`src/rtl/shapool_job_ctrl.sv`:
```
// rtl/shapool_job_ctrl.sv - job sequencer and result capture for the shapool hashing pool
// Optional cycle counter output enabled by SHAPOOL_JOB_CTRL_CYCLE_COUNT_EN.
module shapool_job_ctrl #(
    parameter int POOL_SIZE      = 2,
    parameter int POOL_SIZE_LOG2 = 1,
    parameter int NONCE_LAG      = 2
) (
    input  logic        clk,
    input  logic        reset_n,
    input  logic        job_start,
    input  logic [7:0]  job_msb,
    input  logic        job_abort,
    output logic        busy,
    output logic        pool_reset_n,
    output logic [7:0]  pool_nonce_msb,
    input  logic        pool_success,
    input  logic [31:0] pool_nonce,
    input  logic [7:0]  pool_match_flags,
    output logic        result_valid,
    input  logic        result_ready,
    output logic [1:0]  result_status,
    output logic [31:0] result_nonce,
    output logic [7:0]  result_flags
`ifdef SHAPOOL_JOB_CTRL_CYCLE_COUNT_EN
    ,
    output logic [39:0] result_cycles
`endif
);

    localparam int LW = 32 - POOL_SIZE_LOG2;

    localparam logic [1:0] ST_NONE      = 2'b00;
    localparam logic [1:0] ST_FOUND     = 2'b01;
    localparam logic [1:0] ST_EXHAUSTED = 2'b10;
    localparam logic [1:0] ST_ABORTED   = 2'b11;

    typedef enum logic [1:0] {
        S_IDLE,
        S_START,
        S_RUN,
        S_REPORT
    } state_t;

    state_t            state_q, state_d;
    logic              pool_reset_n_q;
    logic [7:0]        msb_q, msb_d;
    logic              wrap_seen_q, wrap_seen_d;
    logic [LW-1:0]     prev_lower_q, prev_lower_d;
    logic [1:0]        status_q, status_d;
    logic [31:0]       nonce_q, nonce_d;
    logic [7:0]        flags_q, flags_d;

    logic [LW-1:0]             lower;
    logic [LW-1:0]             tested;
    logic [POOL_SIZE_LOG2-1:0] idx;
    logic [31:0]               found_nonce;
    logic                      exhausted;
    logic                      unused_nonce_bits;

    assign lower             = pool_nonce[LW-1:0];
    assign unused_nonce_bits = ^pool_nonce[31:LW];
    // The pool reports its counter NONCE_LAG steps after the nonce that actually hit.
    assign tested            = lower - LW'(NONCE_LAG);
    assign found_nonce       = {idx, tested} ^ {msb_q, 24'h0};
    assign exhausted         = wrap_seen_q && (lower == LW'(NONCE_LAG)) && (prev_lower_q != lower);

    always_comb begin
        idx = '0;
        for (int i = POOL_SIZE - 1; i >= 0; i--) begin
            if (pool_match_flags[i]) begin
                idx = POOL_SIZE_LOG2'(i);
            end
        end
    end

`ifdef SHAPOOL_JOB_CTRL_CYCLE_COUNT_EN
    logic [39:0] cnt_q, cnt_d;
    logic [39:0] cycles_q, cycles_d;
`endif

    always_comb begin
        state_d      = state_q;
        msb_d        = msb_q;
        wrap_seen_d  = wrap_seen_q;
        prev_lower_d = prev_lower_q;
        status_d     = status_q;
        nonce_d      = nonce_q;
        flags_d      = flags_q;
`ifdef SHAPOOL_JOB_CTRL_CYCLE_COUNT_EN
        cnt_d        = cnt_q;
        cycles_d     = cycles_q;
`endif
        case (state_q)
            S_IDLE: begin
                if (job_start) begin
                    msb_d   = job_msb;
                    state_d = S_START;
                end
            end
            S_START: begin
                wrap_seen_d  = 1'b0;
                prev_lower_d = '0;
`ifdef SHAPOOL_JOB_CTRL_CYCLE_COUNT_EN
                cnt_d        = '0;
`endif
                state_d      = S_RUN;
            end
            S_RUN: begin
                prev_lower_d = lower;
                if ((&prev_lower_q) && (lower == '0)) begin
                    wrap_seen_d = 1'b1;
                end
`ifdef SHAPOOL_JOB_CTRL_CYCLE_COUNT_EN
                cnt_d = (&cnt_q) ? cnt_q : cnt_q + 40'd1;
`endif
                // A success coinciding with exhaustion is the pool re-finding nonce 0.
                if (job_abort) begin
                    status_d = ST_ABORTED;
                    state_d  = S_REPORT;
                end else if (exhausted) begin
                    status_d = ST_EXHAUSTED;
                    state_d  = S_REPORT;
                end else if (pool_success) begin
                    status_d = ST_FOUND;
                    nonce_d  = found_nonce;
                    flags_d  = pool_match_flags;
                    state_d  = S_REPORT;
                end
`ifdef SHAPOOL_JOB_CTRL_CYCLE_COUNT_EN
                if (state_d == S_REPORT) begin
                    cycles_d = cnt_d;
                end
`endif
            end
            S_REPORT: begin
                if (result_ready) begin
                    status_d = ST_NONE;
                    nonce_d  = '0;
                    flags_d  = '0;
`ifdef SHAPOOL_JOB_CTRL_CYCLE_COUNT_EN
                    cycles_d = '0;
`endif
                    state_d  = S_IDLE;
                end
            end
            default: state_d = S_IDLE;
        endcase
    end

    always_ff @(posedge clk) begin
        if (!reset_n) begin
            state_q        <= S_IDLE;
            pool_reset_n_q <= 1'b0;
            msb_q          <= '0;
            wrap_seen_q    <= 1'b0;
            prev_lower_q   <= '0;
            status_q       <= ST_NONE;
            nonce_q        <= '0;
            flags_q        <= '0;
        end else begin
            state_q        <= state_d;
            pool_reset_n_q <= (state_d == S_RUN);
            msb_q          <= msb_d;
            wrap_seen_q    <= wrap_seen_d;
            prev_lower_q   <= prev_lower_d;
            status_q       <= status_d;
            nonce_q        <= nonce_d;
            flags_q        <= flags_d;
        end
    end

`ifdef SHAPOOL_JOB_CTRL_CYCLE_COUNT_EN
    always_ff @(posedge clk) begin
        if (!reset_n) begin
            cnt_q    <= '0;
            cycles_q <= '0;
        end else begin
            cnt_q    <= cnt_d;
            cycles_q <= cycles_d;
        end
    end

    assign result_cycles = cycles_q;
`endif

    assign busy           = (state_q != S_IDLE);
    assign pool_reset_n   = pool_reset_n_q;
    assign pool_nonce_msb = msb_q;
    assign result_valid   = (state_q == S_REPORT);
    assign result_status  = status_q;
    assign result_nonce   = nonce_q;
    assign result_flags   = flags_q;

endmodule

```
`config.mk`:
```
export PLATFORM = ihp-sg13g2
export DESIGN_NAME = shapool_job_ctrl
export DESIGN_NICKNAME = d
export VERILOG_FILES = /design/src/rtl/shapool_job_ctrl.sv
export SDC_FILE = /design/constraint.sdc
export NUM_CORES = 1
export LEC_CHECK = 0
export BUFFER_PORTS_ARGS = -buffer_cell sg13g2_buf_4
export CAP_MARGIN = 10
export CORE_MARGIN = 22
export CORE_UTILIZATION = 50
export DETAILED_ROUTE_END_ITERATION = 16
export GPL_TIMING_DRIVEN = 0
export HOLD_SLACK_MARGIN = 0.06
export PLACE_DENSITY = 0.78
export SETUP_SLACK_MARGIN = 0.05
export SLEW_MARGIN = 5
export SYNTH_ARGS = -nofsm -noshare
export SYNTH_HDL_FRONTEND = slang
export SYNTH_SLANG_ARGS = --single-unit
```
`constraint.sdc`:
```
create_clock -name clk -period 1.3 [get_ports clk]
set_input_delay 0.13 -clock clk [delete_from_list [all_inputs] [get_ports clk]]
set_output_delay 0.13 -clock clk [all_outputs]
set_load 0.01 [all_outputs]
```
`ihp-sg13g2_excerpts/config.mk`:
```
# Excerpt of ihp-sg13g2/config.mk
# The design's config.mk overrides what is set with ?=.
export DONT_USE_CELLS += \
sg13g2_lgcp_1 \
sg13g2_sighold \
sg13g2_slgcp_1 \
sg13g2_dfrbp_2
export IO_PLACER_V ?= Metal2
export IO_PLACER_H ?= Metal3
export CORE_MARGIN ?= 17.5
export PLACE_DENSITY ?= 0.65
export MIN_ROUTING_LAYER    ?= Metal2
export MAX_ROUTING_LAYER    ?= Metal5
```
`ihp-sg13g2_excerpts/tech.lef`:
```
# Excerpt of ihp-sg13g2/lef/sg13g2_tech.lef
LAYER Metal1
  TYPE ROUTING ;
  DIRECTION HORIZONTAL ;
  PITCH 0.42 ;
  WIDTH 0.16 ;
END Metal1
LAYER Metal2
  TYPE ROUTING ;
  DIRECTION VERTICAL ;
  PITCH 0.48 ;
  WIDTH 0.20 ;
END Metal2
LAYER Metal3
  TYPE ROUTING ;
  DIRECTION HORIZONTAL ;
  PITCH 0.42 ;
  WIDTH 0.20 ;
END Metal3
LAYER Metal4
  TYPE ROUTING ;
  DIRECTION VERTICAL ;
  PITCH 0.48 ;
  WIDTH 0.20 ;
END Metal4
LAYER Metal5
  TYPE ROUTING ;
  DIRECTION HORIZONTAL ;
  PITCH 0.42 ;
  WIDTH 0.20 ;
END Metal5
# Excerpt of ihp-sg13g2/lef/sg13g2_stdcell.lef
SITE CoreSite
  CLASS CORE ;
  SIZE 0.48 BY 3.78 ;
END CoreSite
```
`ihp-sg13g2_excerpts/setRC.tcl`:
```
# Excerpt of ihp-sg13g2/setRC.tcl
# Resistance in kohm and capacitance in pF, per um of wire. Final timing uses extracted values instead.
set_layer_rc -layer Metal2 -resistance 2.53519E-03 -capacitance 1.69121E-04
set_layer_rc -layer Metal3 -resistance 1.54329E-03 -capacitance 1.82832E-04
set_layer_rc -layer Metal4 -resistance 6.31424E-04 -capacitance 1.66454E-04
set_layer_rc -layer Metal5 -resistance 6.84051E-04 -capacitance 8.57431E-05
set_wire_rc -signal -resistance 2.07259E-03 -capacitance 1.73072E-04
set_wire_rc -clock -resistance 2.48603E-03 -capacitance 1.44812E-04
```
`ihp-sg13g2_excerpts/cells.lib`:
```
/* Excerpt of the cell library that the flow read, with its values unchanged. Cells: for some kinds
   of gate, the type with the most instances after synthesis (run 1). It also covers part of the
   worst setup path after synthesis (run 1). Delay tables are given for some arcs of that path.
   Further tables are examples, with their first few index points only. Other cells, attributes and
   tables are omitted. */
/* ihp-sg13g2/lib/sg13g2_stdcell_typ_1p20V_25C.lib */
library (sg13g2_stdcell_typ_1p20V_25C) {
  delay_model : table_lookup;
  capacitive_load_unit (1,pf);
  leakage_power_unit : "1pW";
  time_unit : "1ns";
  voltage_unit : "1V";
  input_threshold_pct_fall : 50;
  input_threshold_pct_rise : 50;
  nom_temperature : 25;
  nom_voltage : 1.2;
  output_threshold_pct_fall : 50;
  output_threshold_pct_rise : 50;
  slew_lower_threshold_pct_fall : 20;
  slew_lower_threshold_pct_rise : 20;
  slew_upper_threshold_pct_fall : 80;
  slew_upper_threshold_pct_rise : 80;
  operating_conditions (sg13g2_stdcell_typ_1p20V_25C) {
    process : 1;
    temperature : 25;
    voltage : 1.2;
  }
  power_lut_template (POWER_7x7ds1) {
    variable_1 : input_transition_time;
    variable_2 : total_output_net_capacitance;
  }
  lu_table_template (TIMING_DELAY_7x7ds1) {
    variable_1 : input_net_transition;
    variable_2 : total_output_net_capacitance;
  }
  power_lut_template (passive_POWER_7x1ds1) {
    variable_1 : input_transition_time;
  }
  cell (sg13g2_buf_8) {
    area : 23.5872;
    pin (X) {
      direction : "output";
      function : "A";
      max_capacitance : 2.4;
      timing () {
        related_pin : "A";
        timing_sense : positive_unate;
        timing_type : combinational;
        cell_fall (TIMING_DELAY_7x7ds1) {
          index_1 ("0.0186, 0.0966, 0.174, 0.3294, 0.6408, 1.263, 2.5074");
          index_2 ("0.001, 0.1872, 0.312, 0.5184, 0.864, 1.44, 2.4");
          values ( \
            "0.0630408, 0.128584, 0.164302, 0.222447, 0.319423, 0.480942, 0.749679", \
            "0.100198, 0.166951, 0.202729, 0.260967, 0.357986, 0.519298, 0.787991", \
            "0.124937, 0.193854, 0.229647, 0.287936, 0.384826, 0.546217, 0.814808", \
            "0.160674, 0.234479, 0.270332, 0.328381, 0.425315, 0.58644, 0.855168", \
            "0.209615, 0.292884, 0.329405, 0.386781, 0.483137, 0.643491, 0.912004", \
            "0.270826, 0.368124, 0.405768, 0.465241, 0.5607, 0.720198, 0.98756", \
            "0.347584, 0.465706, 0.509064, 0.569767, 0.666411, 0.82741, 1.09411" \
          );
        }
      }
    }
    pin (A) {
      direction : "input";
      capacitance : 0.00856578;
    }
  }
  cell (sg13g2_dfrbpq_1) {
    area : 48.9888;
    cell_leakage_power : 510.516;
    pin (Q) {
      direction : "output";
      function : "IQ";
      max_capacitance : 0.3;
    }
    pin (CLK) {
      direction : "input";
      capacitance : 0.00276968;
      internal_power () {
        rise_power (passive_POWER_7x1ds1) {
          index_1 ("0.0186, 0.0966, 0.174");
          values ( \
            "0.0110468, 0.0106605, 0.0106869" \
          );
        }
      }
    }
    pin (D) {
      direction : "input";
      capacitance : 0.00141962;
    }
    pin (RESET_B) {
      direction : "input";
      capacitance : 0.00508666;
    }
    ff (IQ,IQN) {
      clear : "RESET_B'";
      clocked_on : "CLK";
      next_state : "D";
    }
  }
  cell (sg13g2_nand2_1) {
    area : 7.2576;
    cell_leakage_power : 81.2456;
    pin (Y) {
      direction : "output";
      function : "!(A*B)";
      max_capacitance : 0.3;
    }
    pin (A) {
      direction : "input";
      capacitance : 0.00288593;
    }
    pin (B) {
      direction : "input";
      capacitance : 0.00297812;
    }
  }
  cell (sg13g2_nor2_1) {
    area : 7.2576;
    cell_leakage_power : 82.9235;
    pin (Y) {
      direction : "output";
      function : "!(A+B)";
      max_capacitance : 0.3;
      internal_power () {
        related_pin : "B";
        rise_power (POWER_7x7ds1) {
          index_1 ("0.0186, 0.0966");
          index_2 ("0.001, 0.0234");
          values ( \
            "0.00214703, 0.00254861", \
            "0.00206685, 0.00230515" \
          );
        }
      }
    }
    pin (A) {
      direction : "input";
      capacitance : 0.00304068;
    }
    pin (B) {
      direction : "input";
      capacitance : 0.00291906;
    }
  }
  cell (sg13g2_nor2_2) {
    area : 10.8864;
    pin (Y) {
      direction : "output";
      function : "!(A+B)";
      max_capacitance : 0.3;
      timing () {
        related_pin : "A";
        timing_sense : negative_unate;
        timing_type : combinational;
        cell_fall (TIMING_DELAY_7x7ds1) {
          index_1 ("0.0186, 0.0966, 0.174, 0.3294, 0.6408, 1.263, 2.5074");
          index_2 ("0.001, 0.0234, 0.039, 0.0648, 0.108, 0.18, 0.3");
          values ( \
            "0.0236448, 0.0508169, 0.0683908, 0.097183, 0.145152, 0.224997, 0.357875", \
            "0.0488899, 0.091966, 0.11369, 0.145627, 0.195128, 0.275196, 0.407952", \
            "0.0630889, 0.119788, 0.147083, 0.184969, 0.24015, 0.323685, 0.457255", \
            "0.0821447, 0.160538, 0.196736, 0.246165, 0.313683, 0.409898, 0.552432", \
            "0.107761, 0.21851, 0.269656, 0.336558, 0.427792, 0.549322, 0.718819", \
            "0.140389, 0.295625, 0.369342, 0.466302, 0.592059, 0.759088, 0.979223", \
            "0.180284, 0.392225, 0.497334, 0.637543, 0.821696, 1.05597, 1.36156" \
          );
        }
      }
    }
    pin (A) {
      direction : "input";
      capacitance : 0.00580332;
    }
    pin (B) {
      direction : "input";
      capacitance : 0.00560432;
    }
  }
  cell (sg13g2_or3_1) {
    area : 12.7008;
    pin (X) {
      direction : "output";
      function : "(A+B+C)";
      max_capacitance : 0.3;
      timing () {
        related_pin : "C";
        timing_sense : positive_unate;
        timing_type : combinational;
        cell_fall (TIMING_DELAY_7x7ds1) {
          index_1 ("0.0186, 0.0966, 0.174, 0.3294, 0.6408, 1.263, 2.5074");
          index_2 ("0.001, 0.0234, 0.039, 0.0648, 0.108, 0.18, 0.3");
          values ( \
            "0.11264, 0.18736, 0.225768, 0.284654, 0.381402, 0.541525, 0.807811", \
            "0.141305, 0.216676, 0.254781, 0.314059, 0.410709, 0.570823, 0.837259", \
            "0.164365, 0.241043, 0.27962, 0.339115, 0.436031, 0.596188, 0.862563", \
            "0.199386, 0.278259, 0.316905, 0.37684, 0.474305, 0.634851, 0.901166", \
            "0.247848, 0.333104, 0.372336, 0.432446, 0.529649, 0.690653, 0.957826", \
            "0.310212, 0.407046, 0.448191, 0.509213, 0.606431, 0.766258, 1.0334", \
            "0.393843, 0.510343, 0.555991, 0.619816, 0.718433, 0.879112, 1.14576" \
          );
        }
      }
    }
    pin (A) {
      direction : "input";
      capacitance : 0.00259423;
    }
    pin (B) {
      direction : "input";
      capacitance : 0.00252763;
    }
    pin (C) {
      direction : "input";
      capacitance : 0.00240308;
    }
  }
}
```
**Cells and area after synthesis (run 1), for the excerpt's cell types**

Instances and area:

| library cell | count | total area (µm²) |
|---|---|---|
| dfrbpq_1 | 85 | 4,164.0 |
| nor2_1 | 47 | 341.1 |
| nand2_1 | 43 | 312.1 |
| buf_8 | 4 | 94.3 |
| or3_1 | 2 | 25.4 |
| nor2_2 | 1 | 10.9 |
| types not in the excerpt (26) | 344 | 3,673.0 |
| all cells | 526 | 8,620.8 |

**Worst setup path after synthesis (run 1), arc by arc**

Ideal clock, no wire load.

- Path kind: input-to-reg
- Arrival at the input port: 0.1300 ns

Arc by arc:

| library cell | pins | transitions | input slew (ns) | output load (pF) | cell delay (ns) | arrival at the output (ns) |
|---|---|---|---|---|---|---|
| buf_8 | A to X | fall to fall | 0.0000 | 0.0221 | 0.0616 | 0.1916 |
| or3_1 | C to X | fall to fall | 0.0233 | 0.0076 | 0.1362 | 0.3278 |
| or4_1 | D to X | fall to fall | 0.0479 | 0.0026 | 0.1565 | 0.4844 |
| buf_2 | A to X | fall to fall | 0.0407 | 0.0194 | 0.0963 | 0.5806 |
| or4_1 | B to X | fall to fall | 0.0430 | 0.0081 | 0.2170 | 0.7977 |
| a21oi_2 | B1 to Y | fall to rise | 0.0584 | 0.0188 | 0.1084 | 0.9061 |
| nor2_2 | A to Y | rise to fall | 0.1073 | 0.0270 | 0.1010 | 1.0071 |
| buf_8 | A to X | fall to fall | 0.0696 | 0.0362 | 0.0999 | 1.1069 |
| mux2_1 | S to X | fall to rise | 0.0306 | 0.0014 | 0.1220 | 1.2289 |

- Arrival time: 1.2289 ns
- Required time: 1.1820 ns
- Path slack: -0.0469 ns

==> results of run 1 <==
[worst max-delay path, stage by stage, from the launching register on]
cell and delay [ps]:
dfrbpq_2 200, xnor2_1 110, nand4_1 140, nor4_2 240, a21oi_2 140, o21ai_1 200, buf_4 170, buf_16 80
o21ai_1 90
[timing repair]
item,in CTS,in global routing
setup buffers,32,6
endpoints found under the hold margin,59,0
pin swaps,31,19
gates cloned,0,0
gates resized for setup,58,31
endpoints found under the setup margin,44,74
hold buffers,51,0
[worst max-delay path by stage]
stage,start,end,slack [ps]
final,prev_lower_q[0],result_flags[5],-200
after global routing,prev_lower_q[4],result_flags[5],-280
after CTS,prev_lower_q[3],result_nonce[4],-140
after detailed placement,pool_nonce[1],result_nonce[18],-570
after global placement,pool_nonce[0],result_nonce[28],-240
after floorplan,pool_nonce[5],result_nonce[27],-10
[area by class of cell]
| type | instances | area, um^2 |
|---|---|---|
| Clock buffer | 17 | 392 |
| Inverter | 22 | 120 |
| Sequential cell | 85 | 4190 |
| Timing Repair Buffer | 207 | 3010 |
| Buffer | 44 | 561 |
| Clock inverter | 11 | 59.9 |
| Fill cell | 680 | 3930 |
| Tie cell | 85 | 617 |
| Multi-Input combinational cell | 374 | 3960 |
[Yosys cell counts (all sizes together), types with 4 or more instances]
master  number
a21o         6
a21oi       19
a22oi       32
and2         9
buf         44
dfrbpq      85
inv         22
mux2         5
nand2       43
nand2b       7
nand3       34
nand3b       4
nand4       16
nor2        48
nor3        13
nor4        19
o21ai       40
or2          7
xnor2       35
xor2        27
[where the power goes]
group / switching (mW) / internal [mW]
registers: 0.0579 / 3.68
clock network: 0.754 / 0.956
logic: 0.422 / 0.445
[flip-flops by register name, indices dropped and copies added, names as in the netlist]
signal          count
wrap_seen_q         1
result_status       2
state_q             2
pool_reset_n        1
pool_nonce_msb      8
prev_lower_q       31
result_nonce       32
result_flags        8
[per-layer routing]
layer   share of wire [%]  wire, um  track usage, %  vias up
Metal5               0.13        32               0        -
Metal4                6.5      1570           0.443        5
Metal3                 40      9730            15.1      229
Metal2                 53     12700            27.7     2344
Metal1                  -         -               -     2431
[layout by cell type (no fill, tap or decap), types with 5 or more instances in the layout]
cell type	count
buf_4	108
xor2_1	27
nor2_1	45
tiehi	85
dlygate4sd3_1	51
buf_16	6
inv_1	33
nor4_1	10
nand4_1	16
buf_1	51
dfrbpq_1	71
nor3_1	11
and2_1	9
a21oi_1	16
xnor2_1	35
nand2_1	42
mux2_1	5
nand3_1	34
or2_1	7
nor4_2	9
a21o_1	6
nand2b_1	5
o21ai_1	40
dfrbpq_2	14
a22oi_1	32
buf_8	31
buf_2	21
[logic make-up after synthesis]
logic type      synth area share [%]
simple gates                    22.1
xor+xnor                        10.4
mux                             1.05
other cells                   0.0842
compound gates                  11.2
buf+inv                         6.73
flops                           48.3
[through the flow]
step	hold WS [ps]	total power, mW	cells	cell area [um^2]	worst slack [ps]
after floorplan	229	4.12	610	9310	-10.0
after global placement	286	4.38	703	10700	-244
after detailed placement	290	4.41	733	10900	-570
after CTS	67.1	6.23	839	12700	-138
after global routing	67.7	6.49	845	12900	-284
final	66.4	6.31	845	12900	-205
==> results.txt, run 1 <==
In this run the most critical hold path is launched from reset_n. The number of cells on the worst reg-to-reg path came out at 8. The max-cap check violation count is 0.

The max-fanout violation count came to 1. The total of endpoints with negative setup slack in the final report is 44. The fraction of the yosys area taken by sequential cells is about half. For this run, the top clock speed supported by timing is approximately 660 MHz.

The fraction of final layout cells sized beyond drive strength 1 is 23.9%. The final reports fail on max-fanout violations, negative setup slack. The net total in the final layout came out at 890. The maximum root-to-sink buffer count is 2. The standard-cell row count is 34. The reg-to-reg startpoint is prev_lower_q[0]. The slew at the pin closest to its max-slew limit came out at roughly 260 ps. The static leakage is roughly 360 nW. STA puts the critical path data required time at between 1500 and 2000 ps. The run finished, with violations left. The type of the worst setup path is flop to flop.

0 antenna diodes ended up in the layout. The starting density of the core came out at 51.2%. In this run the worst path has a maximum fanout of 8. The gate count after technology mapping is roughly 530. TritonCTS built the clock tree. The first global-routing pass estimated between 30,000 and 40,000 um of wire.

Setup repair after global routing could not meet its margin everywhere. Synthesis inferred 85 register bits. The final period utilization is 116%. After global routing the overflow that remains totals 0.

Measured along the y axis, the die boundary spans roughly 180 um. STA classifies the critical path endpoint as a flop. The clock latency on the worst-skew pair came out at ~350 ps. The via count of the first global-routing pass came to 4,978. For hold timing, the worst endpoint is result_nonce[3]. For the final database, setup skew stands at roughly 7.5 ps. The startpoint kind of the worst setup timing path is a flop. The first detailed-routing pass took 5 iterations. The top-area cell type share of the netlist area came out at approximately half. The first routing iteration left 299 violations. The overall die width came out at 175 um.

The largest total area in the synthesized netlist belongs to dfrbpq_1. The number of ports placed on the die boundary is ~110. The final-report hold violation count came out at 0. Data on the critical path arrives at its endpoint at ~1700 ps. The post-route DRC violation count came out at 0. The worst path setup slack after routing is -205 ps.

The core box area came out at around 17,000 um^2. The CTS sink count came out at 85. The floorplan step defined a die boundary enclosing between 30,000 and 40,000 um^2.

Counting distinct cell types in the post-synthesis netlist gives 32. The class of the tightest hold or removal check is input port to flop. The clock buffer count from CTS came out at 17. The number of warning messages in the yosys log is 1. Along the worst hold path, the cell count comes to 4. The via-per-instance ratio is between 5 and 6. Entering global routing, the biggest net connects 17 pins. For the final routed database, the setup TNS stands at -6180 ps. The routed length per instance came out at roughly 28 um. Input and output buffers added on the ports amount to 93. The worst register-to-register path ends at result_flags[5]. The area growth from synthesis to layout is 49.7%.

The via total after detailed routing came out at roughly 5,000. The minimum clock period after layout is 1500 ps. In the synthesized netlist the dominant register cell turns out to be dfrbpq_1.

The HPWL reported at the end of detailed placement came out at 16,500 um. Routability-driven placement finished with a final weighted congestion of around 0.54. The number of tap cells added at floorplan came out at 0. Across every metal layer, demand over resource in global routing totals around a tenth. The power per standard cell area is 489 nW/um^2. The relative slew slack came out at 89.6%. Clock-pin slew was measured on the worst setup and hold paths at roughly 40 ps. Ranked by total cell area, the synthesized netlist is headed by dfrbpq_1 48%, xnor2_1 5.9%, xor2_1 4.5%, o21ai_1 4.2%, a22oi_1 4.0%. The netlist area before placement came out at ~8600 um^2. Across the VDD grid, the largest voltage drop is 11,900 uV. The remaining number of nets flagged by the antenna check after routing is 0. The total wire length came out at 24,000 um. Dividing the synthesized area by the synthesized cell count gives between 15 and 20 um^2. The utilization of the core after routing is between 70% and 80%. The number of pins exceeding their max-slew limit in the final report came out at 0. The depth of the CTS H-tree is 4. In this run the register-to-register setup slack is -200 ps. In this run the clock root is driven by a buf_4. The number of antenna violations at the first check in global routing is 0.
Note: power is estimated with default switching activity, not from simulation.
==> run 2: changes to the inputs <==
--- a/config.mk
+++ b/config.mk
@@ -5,6 +5,7 @@
 export SDC_FILE = /design/constraint.sdc
 export NUM_CORES = 1
 export LEC_CHECK = 0
+export ABC_AREA = 1
 export BUFFER_PORTS_ARGS = -buffer_cell sg13g2_buf_4
 export CAP_MARGIN = 10
 export CORE_MARGIN = 22
==> results.txt, run 2 <==
Highest-count cells in the layout ignoring fill and taps: 106 x buf_4, 85 x tiehi, 74 x nand2_1 (was 108 x buf_4, 85 x tiehi, 71 x dfrbpq_1). The routability congestion estimate from global placement is 0.555 (was 0.543). The HPWL reported at the end of detailed placement came to 16,600 um (was 16,500 um). The arrival time at the worst endpoint came to 1740 ps (was 1720 ps). The largest stage delay on the critical path is 210 ps (was 240 ps).

The fraction of final layout cells sized beyond drive strength 1 is 31.3% (was 23.9%). The number of ports placed on the die boundary came to 107 (unchanged). The wire length on Metal2 came out at 13,000 um (was 12,700 um). The gate count after technology mapping came to 557 (was 526). The net total in the final layout was 911 (was 890).

The number of pins exceeding their max-slew limit in the final report was 0 (unchanged). The source of the worst hold timing path is pool_nonce[16] (was reset_n). The length of routed Metal4 wiring was 1460 um (was 1570 um).

The placement-stage cell area came out at 10,700 um^2 (was 10,900 um^2). The depth of the CTS H-tree is 4 (unchanged). The register bit total from synthesis came out at 85 (unchanged). The number of flip-flops in the largest register came out at 32 (unchanged). The top-area cell type share of the netlist area came out at 49.8% (was 48.3%). The portion of netlist area occupied by mux cells is 0% (was 1.05%). The distinct cell type count of the synthesized netlist is 30 (was 32). The number of warning messages in the yosys log came out at 1 (unchanged). The worst endpoint required time is 1520 ps (about the same). The area occupied by registers is 4190 um^2 (about the same). The number of I/O port buffers came to 102 (was 93). The count of antenna diodes in the layout came out at 0 (unchanged). The total wire length is 24,000 um (about the same). The capturing element type of the critical path was a flop (unchanged). The post-route DRC violation count came to 0 (unchanged). The final standard cell area without fillers is 13,000 um^2 (was 12,900 um^2). The maximum fanout along the worst path is 4 (was 8). The total of endpoints with negative setup slack in the final report came out at 44 (unchanged). The clock tree from TritonCTS is done (unchanged). Top cells by count, synth: 120 x nand2_1, 85 x dfrbpq_1, 69 x nor2_1, 51 x a21oi_1, 35 x xnor2_1 (was 85 x dfrbpq_1, 47 x nor2_1, 43 x nand2_1, 40 x o21ai_1, 35 x xnor2_1). The minimum clock period after layout came to 1520 ps (was 1500 ps). The via count of the first global-routing pass is 4,835 (was 4,978). The relative slew slack came to 87.8% (was 89.6%). The starting density of the core is 50.3% (was 51.2%). Unrepaired setup endpoints after global routing: true (unchanged).

The netlist area before placement came out at 8360 um^2 (was 8620 um^2). The leading area contributor after synthesis is dfrbpq_1 (unchanged). The clock latency on the worst-skew pair was 340 ps (was 350 ps). The most frequent cell on the critical path is nand2_2 (was o21ai_1). List of cells traversed by the critical path: nor2b_2 -> nor2_1 -> nand2_1 -> nor2_1 -> nand2_1 -> nor2_2 -> nand2_2 -> nand2_2 -> nand3_1 -> buf_4 -> buf_16 -> nand2_2 -> inv_4 -> buf_8 -> buf_4 -> nand2_2 -> a21oi_2 (was xnor2_1 -> nand4_1 -> nor4_2 -> a21oi_2 -> o21ai_1 -> buf_4 -> buf_16 -> o21ai_1). The startpoint kind of the worst setup timing path is a flop (unchanged). The standard-cell row count came out at 34 (unchanged). The number of fill cells in the layout is 664 (was 680). The reg-to-reg startpoint is prev_lower_q[1] (was prev_lower_q[0]). The maximum root-to-sink buffer count came out at 2 (unchanged).

The most used flip-flop cell after synthesis is dfrbpq_1 (unchanged). The height of the chip is 173 um (was 175 um). The max-cap check violation count is 0 (unchanged).

The endpoint of the worst hold path is result_nonce[16] (was result_nonce[3]). The class of the tightest hold or removal check is input port to flop (unchanged). The setup slack at placement is -733 ps (was -570 ps).

The area growth from synthesis to layout came to 55.1% (was 49.7%). The synthesized area per cell is 15.0 um^2 (was 16.4 um^2). Top area cells in the synthesized netlist: dfrbpq_1 50%, nand2_1 10%, xnor2_1 6.1%, nor2_1 6.0%, a21oi_1 5.5% (was dfrbpq_1 48%, xnor2_1 5.9%, xor2_1 4.5%, o21ai_1 4.2%, a22oi_1 4.0%). The standard cell with the maximum stage delay on the critical path is dfrbpq_1 (was nor4_2).

The number of tap cells added at floorplan came out at 0 (unchanged). The final period utilization came out at 117% (was 116%). The power per standard cell area came out at 492 nW/um^2 (was 489 nW/um^2). The clock buffer count from CTS was 17 (unchanged). The number of cells on the worst reg-to-reg path came to 17 (was 8). The critical path's top delay family is simple AND/OR/NAND/NOR gates (was compound AO/OA/AOI/OAI gates).

The via-per-instance ratio came out at 5.74 (was 5.93). The worst path setup slack after routing is -222 ps (was -205 ps). The final-report hold violation count is 0 (unchanged). The die area is 30,000 um^2 (was 30,700 um^2). The largest voltage drop on the vdd net came out at 17,000 uV (was 11,900 uV). The final clock skew came out at 6.95 ps (was 7.47 ps). The iteration count of the initial detailed-routing pass came out at 5 (unchanged). The critical path buffer and inverter count is 5 (was 2). The CTS sink count came to 85 (unchanged). The count of cells along the worst hold path is 4 (unchanged). The most common cell after layout, fill and taps aside was buf_4 (unchanged). The capture instance of the worst register-to-register path is result_flags[0] (was result_flags[5]). The synthesized-area fraction occupied by xor and xnor cells came to 6.78% (was 10.4%). The type of the worst setup path is flop to flop (unchanged). The number of design-rule violations left by the first detailed-router iteration was 313 (was 299).

The max-fanout violation count is 1 (unchanged). The post-CTS clock slew at the launch and capture registers of the worst setup and hold paths is 40 ps (about the same). The global-route total usage across every layer is 10.4% (about the same). The largest family of logic cells by synthesized area is simple AND/OR/NAND/NOR gates (unchanged). The most instantiated library cell after synthesis is nand2_1 (was dfrbpq_1). The static leakage is 344 nW (was 365 nW).

The global-route congestion overflow total was 0 (unchanged). The overall die width was 173 um (was 175 um). The footprint of the multi-input gates came out at 4150 um^2 (was 3960 um^2). The fraction of the yosys area taken by sequential cells is 49.8% (was 48.3%). The number of antenna violations at the first check in global routing is 0 (unchanged).

The library cell used as clock root buffer is buf_4 (unchanged). The synthesized-area fraction occupied by ao, oa, aoi and oai cells is 13.4% (was 11.2%). The first-pass GRT wire length is 35,200 um (was 36,000 um).

The routed length per instance came out at 27.7 um (was 28.4 um). The simple-gate share of the synthesized area came to 24.6% (was 22.1%). Failing checks: max-fanout violations, negative setup slack (unchanged).

The minimum setup slack among reg-to-reg paths is -220 ps (was -200 ps). The remaining number of nets flagged by the antenna check after routing came out at 0 (unchanged). The via total after detailed routing came to 4,971 (was 5,009).

The Metal3 wire length came out at 9470 um (was 9730 um). The core box area came to 16,600 um^2 (was 16,800 um^2). The largest net degree at the start of global routing is 17 (unchanged). Result of the run: finished with violations (unchanged). The maximum operating frequency was 657 MHz (was 665 MHz).

The slew at the pin closest to its max-slew limit is 306 ps (was 262 ps).
## run 2: cell count changes in the layout (fill, tap and decap cells not counted), sizes merged, moves of 6 or more
| cell | previous run | this run |
|---|---|---|
| nor2 | 48 | 72 |
| buf | 217 | 190 |
| nand2 | 43 | 124 |
| inv | 33 | 44 |
| and2 | 9 | 1 |
| nand3 | 34 | 26 |
| a21oi | 19 | 52 |
| or2 | 7 | 1 |
| nand4 | 16 | 8 |
| nor4 | 19 | 3 |
| o21ai | 40 | 20 |
| xor2 | 27 | 4 |
## run 2: area by class of cell
class / instances / share of cell area, %
Buffer: 27 / 2.98
Multi-Input combinational cell: 411 / 32.0
Tie cell: 85 / 4.76
Clock inverter: 11 / 0.462
Clock buffer: 17 / 3.02
Sequential cell: 85 / 32.4
Timing Repair Buffer: 197 / 22.7
Inverter: 33 / 1.67
## run 2: per-stage QoR
step	utilization [%]	std cells	total power, mW	hold WS (ps)	setup TNS, ps
detailed placement	64.7	767	4.46	298	-28840
global route	78.1	866	6.56	60.1	-11740
global placement	63.7	743	4.42	291	-10890
floorplan	-	641	4.13	244	0
finish	78.1	866	6.37	75.5	-8530
CTS	76.6	863	6.31	60.4	-6210
## run 2: tightest hold or removal path: stages
cell and delay (ps):
buf_4 80, xnor2_1 70, nand2_1 50, a21oi_1 50
## run 2: cells by family after synthesis
family / after synthesis
flip-flops: 85
AND/OR/NAND/NOR: 259
other: 1
XOR/XNOR: 39
AO/OA/AOI/OAI: 113
buffers and inverters: 60
## run 2: where the power goes
group	switching [mW]	internal [mW]
registers	0.0659	3.70
logic	0.457	0.454
clock network	0.744	0.954
## run 2: how the worst max path moves through the flow
stage	startpoint	end	slack (ps)	cells after the start
2_1_floorplan	pool_nonce[1]	result_nonce[28]	9	12
3_3_place_gp	pool_nonce[2]	result_nonce[29]	-330	12
3_5_place_dp	pool_nonce[10]	result_nonce[7]	-730	16
4_1_cts	prev_lower_q[25]	result_nonce[15]	-160	16
5_1_grt	prev_lower_q[25]	result_flags[0]	-290	16
6_report	prev_lower_q[1]	result_flags[0]	-220	17
## run 2: repair_timing
| item | CTS | global route |
|---|---|---|
| resized for setup | 102 | 47 |
| pin swaps | 33 | 16 |
| endpoints found under the hold margin | 50 | 1 |
| hold buffers | 50 | 1 |
| setup buffers | 24 | 5 |
| setup endpoints to repair | 54 | 60 |
## run 2: metal layers
| layer | share of wire [%] | vias up | GRT usage [%] |
|---|---|---|---|
| Metal1 | - | 2458 | - |
| Metal2 | 54 | 2324 | 28.3 |
| Metal3 | 40 | 189 | 14.5 |
| Metal4 | 6.1 | 0 | 0.405 |
| Metal5 | 0 | - | 0 |
==> run 3: changes to the inputs <==
--- a/config.mk
+++ b/config.mk
@@ -14,7 +14,7 @@
 export GPL_TIMING_DRIVEN = 0
 export HOLD_SLACK_MARGIN = 0.06
 export PLACE_DENSITY = 0.78
-export SETUP_SLACK_MARGIN = 0.05
+export SETUP_SLACK_MARGIN = 0.4
 export SLEW_MARGIN = 5
 export SYNTH_ARGS = -nofsm -noshare
 export SYNTH_HDL_FRONTEND = slang
==> results.txt, run 3 (synthesis results as in run 2) <==
Result of the run: finished with violations (unchanged). Failing checks: max-fanout violations, negative setup slack (unchanged). The class of the tightest hold or removal check is input port to flop (unchanged).

The core box area is 16,600 um^2 (unchanged). The HPWL reported at the end of detailed placement came out at 17,000 um (was 16,600 um). The number of tap cells added at floorplan is 0 (unchanged).

The number of fill cells in the layout was 543 (was 664). The final period utilization came to 130% (was 117%). The starting density of the core was 50.3% (unchanged).

The startpoint kind of the worst setup timing path was a flop (unchanged). The setup slack at placement was -781 ps (was -733 ps). The capturing element type of the critical path was a flop (unchanged). The total of endpoints with negative setup slack in the final report is 44 (unchanged). The number of flip-flops in the largest register was 32 (unchanged). The post-CTS clock slew at the launch and capture registers of the worst setup and hold paths is 40 ps (about the same).

The count of antenna diodes in the layout is 0 (unchanged). The net total in the final layout is 944 (was 911). The via-per-instance ratio is 5.87 (was 5.74). The iteration count of the initial detailed-routing pass is 4 (was 5). The overall die width is 173 um (unchanged). The library cell used as clock root buffer is buf_4 (unchanged).

The fraction of final layout cells sized beyond drive strength 1 is 37.4% (was 31.3%). The first-pass GRT wire length came out at 37,900 um (was 35,200 um). The depth of the CTS H-tree came out at 4 (unchanged).

The final-report hold violation count is 0 (unchanged). The slew at the pin closest to its max-slew limit was 277 ps (was 306 ps). The max-fanout violation count came to 1 (unchanged).

The power per standard cell area is 483 nW/um^2 (was 492 nW/um^2). The maximum operating frequency was 594 MHz (was 657 MHz). The arrival time at the worst endpoint came out at 1900 ps (was 1740 ps).

The area growth from synthesis to layout was 66.0% (was 55.1%). The relative slew slack came out at 89.0% (was 87.8%). The largest net degree at the start of global routing was 17 (unchanged). The height of the chip came out at 173 um (unchanged). The clock buffer count from CTS came out at 17 (unchanged).

The global-route total usage across every layer is 11.3% (was 10.4%). The worst path setup slack after routing came out at -384 ps (was -222 ps). The remaining number of nets flagged by the antenna check after routing is 0 (unchanged).

The total chip power is 6.70 mW (was 6.37 mW). The CTS sink count came out at 85 (unchanged). Highest-count cells in the layout ignoring fill and taps: 103 x buf_4, 85 x tiehi, 62 x nand2_2, 62 x nand2_1, 58 x dfrbpq_1 (was 106 x buf_4, 85 x tiehi, 74 x nand2_1). The global-route congestion overflow total came out at 0 (unchanged).

The post-route DRC violation count came out at 0 (unchanged). The max-cap check violation count is 0 (unchanged). The minimum clock period after layout came out at 1680 ps (was 1520 ps). The type of the worst setup path is flop to flop (unchanged). The number of pins exceeding their max-slew limit in the final report is 0 (unchanged). The static leakage came out at 319 nW (was 344 nW). The placement-stage cell area came out at 11,000 um^2 (was 10,700 um^2). The via total after detailed routing is 5,299 (was 4,971). The final standard cell area without fillers is 13,900 um^2 (was 13,000 um^2). The most common cell after layout, fill and taps aside is buf_4 (unchanged). The via count of the first global-routing pass came to 5,223 (was 4,835). The number of design-rule violations left by the first detailed-router iteration is 380 (was 313). The routability congestion estimate from global placement came out at 0.569 (was 0.555). The utilization of the core after routing came out at 83.6% (was 78.1%). The maximum fanout along the worst path came to 3 (was 4).

The routed length per instance came out at 29.2 um (was 27.7 um). The largest voltage drop on the vdd net is 14,200 uV (was 17,000 uV). The clock tree from TritonCTS is done (unchanged). The number of ports placed on the die boundary is 107 (unchanged). The final worst hold slack is 78.9 ps (was 75.5 ps). Unrepaired setup endpoints after global routing: true (unchanged).

The final clock skew came out at 4.63 ps (was 6.95 ps). The standard-cell row count is 34 (unchanged). The clock latency on the worst-skew pair came to 340 ps (about the same).

The total wire length came to 26,400 um (was 24,000 um). The number of antenna violations at the first check in global routing was 0 (unchanged). The worst endpoint required time came out at 1510 ps (was 1520 ps).

The die area is 30,000 um^2 (unchanged). The number of I/O port buffers is 102 (unchanged). The maximum root-to-sink buffer count came to 2 (unchanged).
-- run 3: what timing repair did --
action                     CTS  global route
hold endpoints to repair    52             0
setup endpoints to repair   86            86
resized for setup          145            60
pin swaps                   34            38
hold buffers                51             0
cloned                       0             0
setup buffers               42            11
-- run 3: report_power, final --
group	internal, mW	switching [mW]
clock network	0.990	0.775
logic	0.637	0.534
registers	3.70	0.0675
total	5.33	1.38
-- run 3: metal layers --
metal   part of all wire [%]  wire length [um]  up-vias  global-route usage (%)
Metal5                     0                 0        -                       0
Metal2                    54             14300     2509                    30.6
Metal1                     -                 -     2524                       -
Metal4                   7.2              1900        0                   0.766
Metal3                    39             10200      266                    15.7
-- run 3: final timing paths --
check	from	to	slack (ps)	cells past startpoint
setup reg to reg	prev_lower_q[15]	result_status[0]	-380	18
hold / removal	pool_nonce[6]	result_nonce[6]	80	4
setup / recovery	prev_lower_q[15]	result_status[0]	-380	18
hold reg to reg	result_nonce[5]	result_nonce[5]	310	2
-- run 3: metrics by stage --
step,TNS [ps],instances
floorplan,0,641
global placement,-9170,743
detailed placement,-30260,767
CTS,-6890,892
global route,-15720,903
finish,-13430,903
-- run 3: critical path, cell delays in order (launching register included) --
cell and delay (ps):
dfrbpq_2 200, xnor2_1 110, nand2_1 100, nor2_1 100, nand2_1 80, nor2_2 80, nand2_2 80, buf_1 80
buf_1 70, buf_1 70, buf_1 80, buf_1 80, buf_1 80, buf_1 80, buf_1 70, buf_1 60
nand3_1 50, nand2_2 60, a21oi_2 50
-- run 3: layout make-up --
type	count	area (um^2)	area share (%)
multi-input combinational	411	4270	30.8
sequential	85	4210	30.4
buffer	27	546	3.94
clock buffer	21	421	3.04
clock inverter	11	59.9	0.432
inverter	33	225	1.62
timing repair buffer	230	3510	25.3
tie	85	617	4.45
